### src/rtl/mult4_share_ctrl.sv
// Two-requester sequencer for one shared external combinational 4x4 multiplier:
// round-robin grant, SETTLE-cycle settle wait, then a valid/ready response.
module mult4_share_ctrl #(
  parameter  int unsigned SETTLE = 1,
  localparam int unsigned OP_W   = 4,
  localparam int unsigned PROD_W = 2 * OP_W,
  localparam int unsigned DONE_W = 8
) (
  input  logic              clk,
  input  logic              rst_n,
  input  logic              req0_valid,
  output logic              req0_ready,
  input  logic [OP_W-1:0]   req0_x,
  input  logic [OP_W-1:0]   req0_y,
  input  logic              req1_valid,
  output logic              req1_ready,
  input  logic [OP_W-1:0]   req1_x,
  input  logic [OP_W-1:0]   req1_y,
  output logic [OP_W-1:0]   mul_x,
  output logic [OP_W-1:0]   mul_y,
  input  logic [PROD_W-1:0] mul_o,
  output logic              rsp_valid,
  input  logic              rsp_ready,
  output logic [PROD_W-1:0] rsp_data,
  output logic              rsp_id,
  output logic              busy,
  output logic [DONE_W-1:0] done_cnt
);

  localparam int unsigned CNT_W = 4;

  typedef enum logic [1:0] {
    IDLE = 2'd0,
    WAIT = 2'd1,
    RESP = 2'd2
  } state_t;

  state_t              r_state;
  state_t              w_state_nxt;
  logic                r_live;
  logic                r_last;
  logic                r_rsp_id;
  logic [CNT_W-1:0]    r_cnt;
  logic [OP_W-1:0]     r_mul_x;
  logic [OP_W-1:0]     r_mul_y;
  logic [PROD_W-1:0]   r_rsp_data;
  logic [DONE_W-1:0]   r_done_cnt;
  logic                w_gnt;
  logic                w_accept;
  logic                w_capture;
  logic                w_handshake;

  // Lone requester wins; on a tie the one not served last time wins.
  assign w_gnt = (req0_valid && req1_valid) ? ~r_last : req1_valid;

  always_ff @(posedge clk) begin
    if (!rst_n) begin
      r_state <= IDLE;
    end else begin
      r_state <= w_state_nxt;
    end
  end

  always_comb begin
    w_state_nxt = r_state;
    req0_ready  = 1'b0;
    req1_ready  = 1'b0;
    w_accept    = 1'b0;
    w_capture   = 1'b0;
    w_handshake = 1'b0;
    case (r_state)
      IDLE: begin
        // r_live keeps both readies low until the first edge after reset release.
        req0_ready = r_live && req0_valid && !w_gnt;
        req1_ready = r_live && req1_valid && w_gnt;
        if (r_live && (req0_valid || req1_valid)) begin
          w_accept    = 1'b1;
          w_state_nxt = WAIT;
        end
      end
      WAIT: begin
        if (r_cnt <= CNT_W'(1)) begin
          w_capture   = 1'b1;
          w_state_nxt = RESP;
        end
      end
      RESP: begin
        if (rsp_ready) begin
          w_handshake = 1'b1;
          w_state_nxt = IDLE;
        end
      end
      default: w_state_nxt = IDLE;
    endcase
  end

  always_ff @(posedge clk) begin
    if (!rst_n) begin
      r_live     <= 1'b0;
      r_last     <= 1'b1;
      r_rsp_id   <= 1'b0;
      r_cnt      <= '0;
      r_mul_x    <= '0;
      r_mul_y    <= '0;
      r_rsp_data <= '0;
      r_done_cnt <= '0;
    end else begin
      r_live <= 1'b1;
      if (w_accept) begin
        r_mul_x <= w_gnt ? req1_x : req0_x;
        r_mul_y <= w_gnt ? req1_y : req0_y;
        r_last  <= w_gnt;
        r_cnt   <= CNT_W'(SETTLE);
      end else if (r_state == WAIT) begin
        r_cnt <= r_cnt - CNT_W'(1);
      end
      if (w_capture) begin
        r_rsp_data <= mul_o;
        r_rsp_id   <= r_last;
      end
      if (w_handshake) begin
        r_done_cnt <= r_done_cnt + DONE_W'(1);
      end
    end
  end

  assign mul_x     = r_mul_x;
  assign mul_y     = r_mul_y;
  assign rsp_valid = (r_state == RESP);
  assign rsp_data  = r_rsp_data;
  assign rsp_id    = r_rsp_id;
  assign busy      = (r_state != IDLE);
  assign done_cnt  = r_done_cnt;

endmodule

### config.mk
export PLATFORM = ihp-sg13g2
export DESIGN_NAME = mult4_share_ctrl
export DESIGN_NICKNAME = d
export VERILOG_FILES = /design/src/rtl/mult4_share_ctrl.sv
export SDC_FILE = /design/constraint.sdc
export NUM_CORES = 1
export LEC_CHECK = 0
export ABC_AREA = 1
export BUFFER_PORTS_ARGS = -buffer_cell sg13g2_buf_2
export CAP_MARGIN = 20
export CORE_UTILIZATION = 45
export CTS_CLUSTER_SIZE = 6
export DETAILED_ROUTE_END_ITERATION = 8
export PLACE_DENSITY = 0.8
export SYNTH_ARGS = -nofsm -noshare
export SYNTH_HDL_FRONTEND = slang
export SYNTH_SLANG_ARGS = --single-unit
export TNS_END_PERCENT = 1
### constraint.sdc
create_clock -name clk -period 2.3 [get_ports clk]
set_clock_uncertainty 0.05 [all_clocks]
set_input_delay 0.23 -clock clk [delete_from_list [all_inputs] [get_ports clk]]
set_output_delay 0.23 -clock clk [all_outputs]
set_load 0.005 [all_outputs]
==> results of run 1 <==
[registers in the layout, summed over array words and instances, names as in the netlist]
signal    cells
r_live        1
r_last        1
mul_x         4
mul_y         4
r_state       2
rsp_id        1
rsp_data      8
done_cnt      8
r_cnt         4
[stage by stage]
step	cell area, um^2	setup slack, ns
6_report	3720	1.04
4_1_cts	3720	1.01
3_5_place_dp	3550	1.10
2_1_floorplan	3060	1.40
5_1_grt	3720	0.930
3_3_place_gp	3550	1.15
[cell type report]
cell class              count  area, um^2  area share, %
repair buffers             66         582           15.7
flip-flops and latches     33        1620           43.5
tie cells                  33         240           6.44
inverters                  18         114           3.07
clock inverters             7        38.1           1.02
multi-input cells         111         998           26.8
clock buffers               9         131           3.51
[power by group through the flow]
stage | clock (mW) | sequential, mW | combinational (mW)
detailed placement | 0 | 0.857 | 0.134
global placement | 0 | 0.855 | 0.131
CTS | 0.301 | 0.848 | 0.134
finish | 0.292 | 0.848 | 0.134
floorplan | 0 | 0.853 | 0.0771
global route | 0.326 | 0.851 | 0.152
[final timing paths]
| path | start | endpoint | slack, ns | depth (start not counted) |
|---|---|---|---|---|
| worst max register to register | r_state[0]$_SDFFE_PN0P_ | mul_x[2]$_SDFFE_PN0P_ | 1.10 | 7 |
| worst min register to register | rsp_id$_SDFFE_PN0P_ | rsp_id$_SDFFE_PN0P_ | 0.24 | 2 |
| worst min-delay path | rst_n | r_live$_DFF_P_ | 0.08 | 1 |
| worst max-delay path | r_state[0]$_SDFFE_PN0P_ | req1_ready | 1.04 | 6 |
[routing by layer]
metal   GRT usage [%]  routed length (um)  part of all wire (%)
Metal4              0                  13                  0.23
Metal3           8.96                2260                    40
Metal5              0                   0                     0
Metal2           16.8                3300                    59
[logic make-up (layout without fill, tap and decap cells)]
group                     count (synthesis)  after routing  synth area share, %
buffers and inverters                    25            100                 7.25
AOI/OAI and AO/OA                        50             50                 16.0
xor gates and xnor gates                  1              1                0.513
other                                     1             33                0.257
and+or+nand+nor                          60             60                 18.7
DFF                                      33             33                 57.2
[cells in the mapped netlist]
master and n:
inv_1 15, nor2b_2 2, nand2_2 4, inv_8 1
a21oi_1 24, dfrbpq_1 33, o21ai_1 26, or2_1 2
nand2b_1 12, nor2b_1 2, nand4_1 3, nand3_1 4
buf_4 3, nor2_1 9, inv_2 2, buf_1 2
tiehi 1, buf_2 1, nand2_1 12, buf_8 1
nor3_1 7, and2_1 1, nor2_2 2, xnor2_1 1
[worst register-to-register path, stage delays in order (launching register included)]
cell and delay [ns]:
dfrbpq_1 0.24, inv_8 0.04, nand4_1 0.15, nand2_2 0.11
buf_1 0.14, buf_1 0.18, o21ai_1 0.08, a21oi_1 0.07
==> flow_summary.ini, run 1 <==
[clock_tree]
clkSinkCount = 33
clock_latency_ns = 0.22
post_cts_hold_buffer_count = 0
tritoncts = built
postCtsResizedCells = 0
cts_inserted_buffers = 9
setup_fix_bufs_post_cts = 0
clkSlewWorstSetupHoldPaths_ns = 0.04
clk_root_buffer_cell = buf_4
cts_buffer_depth = 2
cts_h_tree_depth = 3

[routing]
antenna_left = 0
dr_total_vias = 1340
drt_iter0_drc = 34
drcViolationCount = 0
vias_per_cell = 4.84
routed_wire_length_per_instance_um = 20.1
route.final.wire_length_um = 5580
detailedRoute.firstPassIterationCount = 4

[yosys]
synthesis.instances = 170
synth.yosys.warnings = 1
synth_sequential_area_ratio_pct = 57.2
synth_top_cell_by_area = dfrbpq_1
average_footprint_of_a_synthesized_cell_um2 = 16.6
synth_area_leaders = dfrbpq_1 57%, o21ai_1 8.3%, a21oi_1 7.7%, nand2b_1 3.9%, nand2_1 3.1%
yosysUniqueCellTypes = 24
synth-seq-cells = 33
synthesized_cell_area_um2 = 2830
synth_top_area_share_pct = 57.2

[hold_path]
hold_path_class = in2reg

[power]
ir_worst_vdd_mv = 3.55
p_switching_mw = 0.230
cellInternalPower_mw = 1.04
report.power.total_mw = 1.27
p_seq_share_pct = 66.6
power_density_nw_per_um2 = 342
p_sw_share_pct = 18.1
leak_pwr_nw = 151
p_clk_share_pct = 22.9
p_comb_share_pct = 10.5

[global_routing]
grt_overflow_total = 0
first_global_vias = 1435
grt_max_degree = 9
globalRouteTotalUtil_pct = 6.19
grt_first_pass_wirelength_um = 8680
antenna_violations_before_repair = 0

[die]
pin_count = 58
fp.dieArea_um2 = 13100
core_area_um2 = 5950
die_w_um = 114
num_tap_cells = 0
die_height_um = 114
effective_utilization_at_floorplan_pct = 47.5
rows = 20

[finish]
antenna_diode_instance_count = 0
postLayoutCoreUtil_pct = 62.5
final_common_cell = buf_2
drive_gt1_share_pct = 27.8
area_delta_synth_final_pct = 31.6
most-common-layout-cells = 57 x buf_2, 33 x dfrbpq_1, 33 x tiehi
fillCellCount = 352
design.final.nets = 301
filler_free_cell_count_of_the_finished_design = 277

[setup_path]
cp_num_buf_inv = 3
timing.critical_path.slowest_stage_cell = dfrbpq_1
critical_path.cell_chain = inv_8, nand4_1, nand2_2, nand2_1, inv_1, buf_2
arrival_ns = 0.98
cp_max_fo = 6
worst_path_largest_cell_delay_ns = 0.24
cp-start-kind = flop
criticalPathCategory = reg2out
path_delay_family = simple AND/OR/NAND/NOR gates
critical_path_required_ns = 2.02
end_kind = output port

[sta]
fanout_violations = 0
clock.fmax_mhz = 794
post-route-period-util_pct = 54.8
layout_min_cycle_time_ns = 1.26
worst_hold_slack_ns = 0.0831
rsz_0062_raised_after_global_routing = false
timing.slew.headroom_pct = 92.7
worst-slew-pin-transition_ns = 0.184
slew_violations = 0
setup_violations = 0
tns_ns = 0
finalHoldViolations = 0

[placement]
placed_cells_incl_taps = 261
io_buffers = 57
finalWeightedCongestion = 0.530
place_hpwl_um = 4540

[status]
status = finished, final reports clean

[flow_run]
drv.max_cap_violation_count = 0
Power figures use the tool's default switching activity.
==> run 2: changes to the inputs <==
- ABC_AREA: 1 -> 0
- PLACE_DENSITY: 0.8 -> 0.83
- clock period: 2.3 -> 1.13 ns (I/O delays scaled with it)
==> flow_summary.ini, run 2 <==
[yosys]
synth_top_cell_by_area = dfrbpq_1
count_leader_synth = dfrbpq_1
synth_top_area_share_pct = 55.9
synth_sequential_area_ratio_pct = 55.9
synth.yosys.warnings = 1
yosysUniqueCellTypes = 24
netlist_top_cells_count = 33 x dfrbpq_1, 21 x o21ai_1, 15 x nor2_1
synth-seq-cells = 33
average_footprint_of_a_synthesized_cell_um2 = 18.3
synth_area_leaders = dfrbpq_1 56%, o21ai_1 6.6%, mux2_1 5.6%, xnor2_1 5.0%, nand3b_1 4.0%
postSynth.topFlopCell = dfrbpq_1
synthesized_cell_area_um2 = 2890
synthesis.instances = 158

[finish]
design.final.nets = 293
area_delta_synth_final_pct = 34.1
most-common-layout-cells = 58 x buf_2, 33 x dfrbpq_1, 33 x tiehi
drive_gt1_share_pct = 27.9
final_common_cell = buf_2
antenna_diode_instance_count = 0
post_route_cell_area_um2 = 3880
postLayoutCoreUtil_pct = 64.3
fillCellCount = 317
filler_free_cell_count_of_the_finished_design = 269

[global_routing]
grt_overflow_total = 0
antenna_violations_before_repair = 0
first_global_vias = 1424
grt_first_pass_wirelength_um = 9270
grt_max_degree = 9
globalRouteTotalUtil_pct = 6.55

[setup_path]
critical_path_required_ns = 0.97
criticalPathCategory = reg2out
end_kind = output port
cp-start-kind = flop
cp_max_fo = 4
arrival_ns = 0.89

[clock_tree]
post_cts_hold_buffer_count = 0
clkSlewWorstSetupHoldPaths_ns = 0.04
clkSinkCount = 33
cts_inserted_buffers = 9
cts_h_tree_depth = 3
clock_latency_ns = 0.22
tritoncts = built
clk_root_buffer_cell = buf_4
cts_buffer_depth = 2

[die]
rows = 20
pin_count = 58
num_tap_cells = 0
core_area_um2 = 6020
fp.dieArea_um2 = 13300
die_w_um = 115
die_height_um = 115
effective_utilization_at_floorplan_pct = 48.0

[placement]
io_buffers = 57
place_hpwl_um = 4640
finalWeightedCongestion = 0.481
detailed_place.area_um2 = 3660
placed_cells_incl_taps = 250

[routing]
antenna_left = 0
routed_wire_length_per_instance_um = 21.7
drcViolationCount = 0
route.final.wire_length_um = 5840
vias_per_cell = 4.97
detailedRoute.firstPassIterationCount = 4
drt_iter0_drc = 64
dr_total_vias = 1336

[power]
p_clk_share_pct = 23.4
p_switching_mw = 0.449
p_sw_share_pct = 17.6
cellInternalPower_mw = 2.11
leak_pwr_nw = 153
ir_worst_vdd_mv = 8.04
p_seq_share_pct = 65.9
power_density_nw_per_um2 = 660
p_comb_share_pct = 10.6

[sta]
slew_violations = 0
fanout_violations = 0
timing.slew.headroom_pct = 92.6
worst-slew-pin-transition_ns = 0.185
layout_min_cycle_time_ns = 1.05
tns_ns = 0
finalHoldViolations = 0
rsz_0062_raised_after_global_routing = false
setup_violations = 0
clock.fmax_mhz = 948
post-route-period-util_pct = 93.3

[hold_path]
hold_path_class = in2reg

[status]
status = finished, final reports clean

[flow_run]
drv.max_cap_violation_count = 0
[run 2: worst paths after layout]
| kind | depth (start not counted) | slack, ns | start | to |
|---|---|---|---|---|
| worst min-delay path | 3 | 0.05 | rst_n | r_state[1]$_SDFFE_PN0P_ |
| worst max register to register | 5 | 0.09 | r_state[1]$_SDFFE_PN0P_ | rsp_data[2]$_SDFFE_PN0P_ |
| worst max-delay path | 4 | 0.08 | r_state[0]$_SDFFE_PN0P_ | req1_ready |
| worst min register to register | 2 | 0.27 | done_cnt[7]$_SDFFE_PN0P_ | done_cnt[7]$_SDFFE_PN0P_ |
[run 2: timing repair]
action	CTS	global route
setup buffers	1	2
setup endpoints to repair	1	12
gates resized for setup	1	4
pin swaps	1	1
endpoints found under the hold margin	0	0
[run 2: power groups by stage]
| stage | clock, mW | combinational, mW | sequential, mW |
|---|---|---|---|
| floorplan | 0 | 0.153 | 1.70 |
| global placement | 0 | 0.257 | 1.70 |
| detailed placement | 0 | 0.261 | 1.71 |
| CTS | 0.618 | 0.266 | 1.69 |
| global route | 0.676 | 0.306 | 1.69 |
| finish | 0.600 | 0.272 | 1.69 |
[run 2: layer usage]
layer | wire length, um | share of wire, % | track usage [%]
Metal4 | 100 | 1.7 | 0.147
Metal2 | 3670 | 63 | 18.4
Metal5 | 0 | 0 | 0
Metal3 | 2080 | 36 | 8.83
[run 2: final cells by class]
class                           count  area (um^2)  share of cell area [%]
Inverter                            8         43.5                    1.12
Tie cell                           33          240                    6.18
Sequential cell                    33         1620                    41.7
Clock inverter                      7         38.1                   0.983
Clock buffer                        9          131                    3.37
Multi-Input combinational cell    108         1160                    30.1
Timing Repair Buffer               71          642                    16.6
[run 2: through the flow]
stage          hold slack (ns)  power (mW)  worst slack (ns)
2_1_floorplan           0.0952        1.85             0.244
3_3_place_gp             0.265        1.96            0.0775
3_5_place_dp             0.261        1.97            0.0575
4_1_cts                 0.0480        2.57            0.0610
5_1_grt                 0.0478        2.67          0.000754
6_report                0.0496        2.56            0.0755
[run 2: cells by family after synthesis]
family                    synth area share (%)
other                                    0.251
muxes                                     5.65
AOI/OAI and AO/OA                         9.73
DFF                                       55.9
and+or+nand+nor                           19.0
xor gates and xnor gates                  5.52
buffers and inverters                     3.95
[run 2: worst max-delay path: stages, from the launching register on]
cell      delay, ns
dfrbpq_1       0.20
or2_2          0.18
nor2_2         0.09
and3_1         0.13
buf_2          0.08
==> run 3: changes to the inputs <==
- CORE_UTILIZATION: 45 -> 46
- PLACE_DENSITY: 0.83 -> 0.84
==> flow_summary.ini, run 3 (synthesis results as in run 2) <==
[status]
status = finished, final reports clean

[sta]
finalHoldViolations = 0
post-route-period-util_pct = 92.6
fin_ws_ns = 0.0833
slew_violations = 0
fanout_violations = 0
tns_ns = 0
timing.slew.headroom_pct = 91.2
setup_violations = 0
rsz_0062_raised_after_global_routing = false
layout_min_cycle_time_ns = 1.05
worst-slew-pin-transition_ns = 0.220
clock.fmax_mhz = 955

[clock_tree]
cts_h_tree_depth = 3
cts_buffer_depth = 2
clk_root_buffer_cell = buf_4
clkSlewWorstSetupHoldPaths_ns = 0.04
clock_latency_ns = 0.22
cts_inserted_buffers = 9
clkSinkCount = 33
post_cts_hold_buffer_count = 0
tritoncts = built

[placement]
io_buffers = 57
dpl_worst_slack_ns = 0.0695
finalWeightedCongestion = 0.484
place_hpwl_um = 4380

[routing]
route.final.wire_length_um = 5490
antenna_left = 0
wirelength_metal2_um = 3340
dr_total_vias = 1315
metal4_wirelength_um = 84
routed_wire_length_per_instance_um = 20.5
drt_iter0_drc = 45
drcViolationCount = 0
detailedRoute.firstPassIterationCount = 4
metal3WireLength_um = 2070
vias_per_cell = 4.91

[setup_path]
arrival_ns = 1.08
worst_path_largest_cell_delay_ns = 0.20
cp_num_buf_inv = 1
timing.critical_path.slowest_stage_cell = dfrbpq_1
critical_path_required_ns = 1.16
cp_max_fo = 8
cp-start-kind = flop
end_kind = flop
criticalPathCategory = reg2reg
path_delay_family = simple AND/OR/NAND/NOR gates
critical_path.cell_chain = or2_1, nor3_2, buf_4, o21ai_1, a21oi_1

[die]
fp.dieArea_um2 = 13100
rows = 20
effective_utilization_at_floorplan_pct = 48.6
pin_count = 58
die_height_um = 114
core_area_um2 = 5950
num_tap_cells = 0
die_w_um = 114

[finish]
most-common-layout-cells = 59 x buf_2, 33 x dfrbpq_1, 33 x tiehi
fillCellCount = 320
design.final.nets = 292
antenna_diode_instance_count = 0
multi_input_comb_area_um2 = 1160
area_delta_synth_final_pct = 33.6
final_common_cell = buf_2
drive_gt1_share_pct = 27.6
area.sequential_um2 = 1620

[global_routing]
antenna_violations_before_repair = 0
grt_max_degree = 9
globalRouteTotalUtil_pct = 6.27
grt_overflow_total = 0
first_global_vias = 1398
grt_first_pass_wirelength_um = 8630

[hold_path]
hold_path_class = in2reg

[power]
p_switching_mw = 0.453
p_seq_share_pct = 65.8
cellInternalPower_mw = 2.11
ir_worst_vdd_mv = 4.79
leak_pwr_nw = 148
p_sw_share_pct = 17.7
power_density_nw_per_um2 = 663
p_comb_share_pct = 10.4
p_clk_share_pct = 23.8

[flow_run]
drv.max_cap_violation_count = 0
==> run 3: layout make-up <==
type	instances	share of cell area, %
Inverter	8	1.13
Clock buffer	9	3.38
Tie cell	33	6.20
Timing Repair Buffer	70	16.3
Multi-Input combinational cell	108	30.1
Clock inverter	7	0.987
Sequential cell	33	41.9
==> run 3: final timing paths <==
check | from | endpoint | slack, ns | cells after the start
setup / recovery | r_state[0]$_SDFFE_PN0P_ | mul_y[3]$_SDFFE_PN0P_ | 0.08 | 5
hold / removal | rst_n | r_state[1]$_SDFFE_PN0P_ | 0.04 | 3
setup reg to reg | r_state[0]$_SDFFE_PN0P_ | mul_y[3]$_SDFFE_PN0P_ | 0.08 | 5
hold reg to reg | done_cnt[7]$_SDFFE_PN0P_ | done_cnt[7]$_SDFFE_PN0P_ | 0.27 | 2
==> run 3: worst register-to-register path: cells and delay by family, from the launching register on <==
family / cells / stage delay, ns
buffers and inverters: 1 / 0.17
DFF: 1 / 0.20
and+or+nand+nor: 2 / 0.31
AOI/OAI and AO/OA: 2 / 0.18
==> run 3: repair_timing <==
action                                  CTS  global route
pin swaps                                 1             1
endpoints found under the setup margin    1             3
resized for setup                         1             2
setup buffers                             1             0
==> run 3: layer usage <==
metal	track usage [%]	up-vias	share of wire (%)
Metal1	-	746	-
Metal3	8.65	20	38
Metal5	0	-	0
Metal4	0	0	1.5
Metal2	17.5	549	61
==> run 3: through the flow <==
step           area (um^2)  hold slack [ns]  power [mW]  util, %  instances
5_1_grt               3860           0.0229        2.67     64.9        268
3_3_place_gp          3670            0.260        1.96     61.6        251
3_5_place_dp          3670            0.263        1.97     61.6        251
2_1_floorplan         3120           0.0952        1.85        -        190
4_1_cts               3850           0.0268        2.58     64.7        268
6_report              3860           0.0358        2.56     64.9        268
==> run 3: power by group through the flow <==
| stage | clock (mW) | combinational [mW] | sequential [mW] |
|---|---|---|---|
| floorplan | 0 | 0.153 | 1.70 |
| global placement | 0 | 0.258 | 1.70 |
| detailed placement | 0 | 0.262 | 1.70 |
| CTS | 0.630 | 0.266 | 1.68 |
| global route | 0.680 | 0.298 | 1.69 |
| finish | 0.609 | 0.267 | 1.69 |
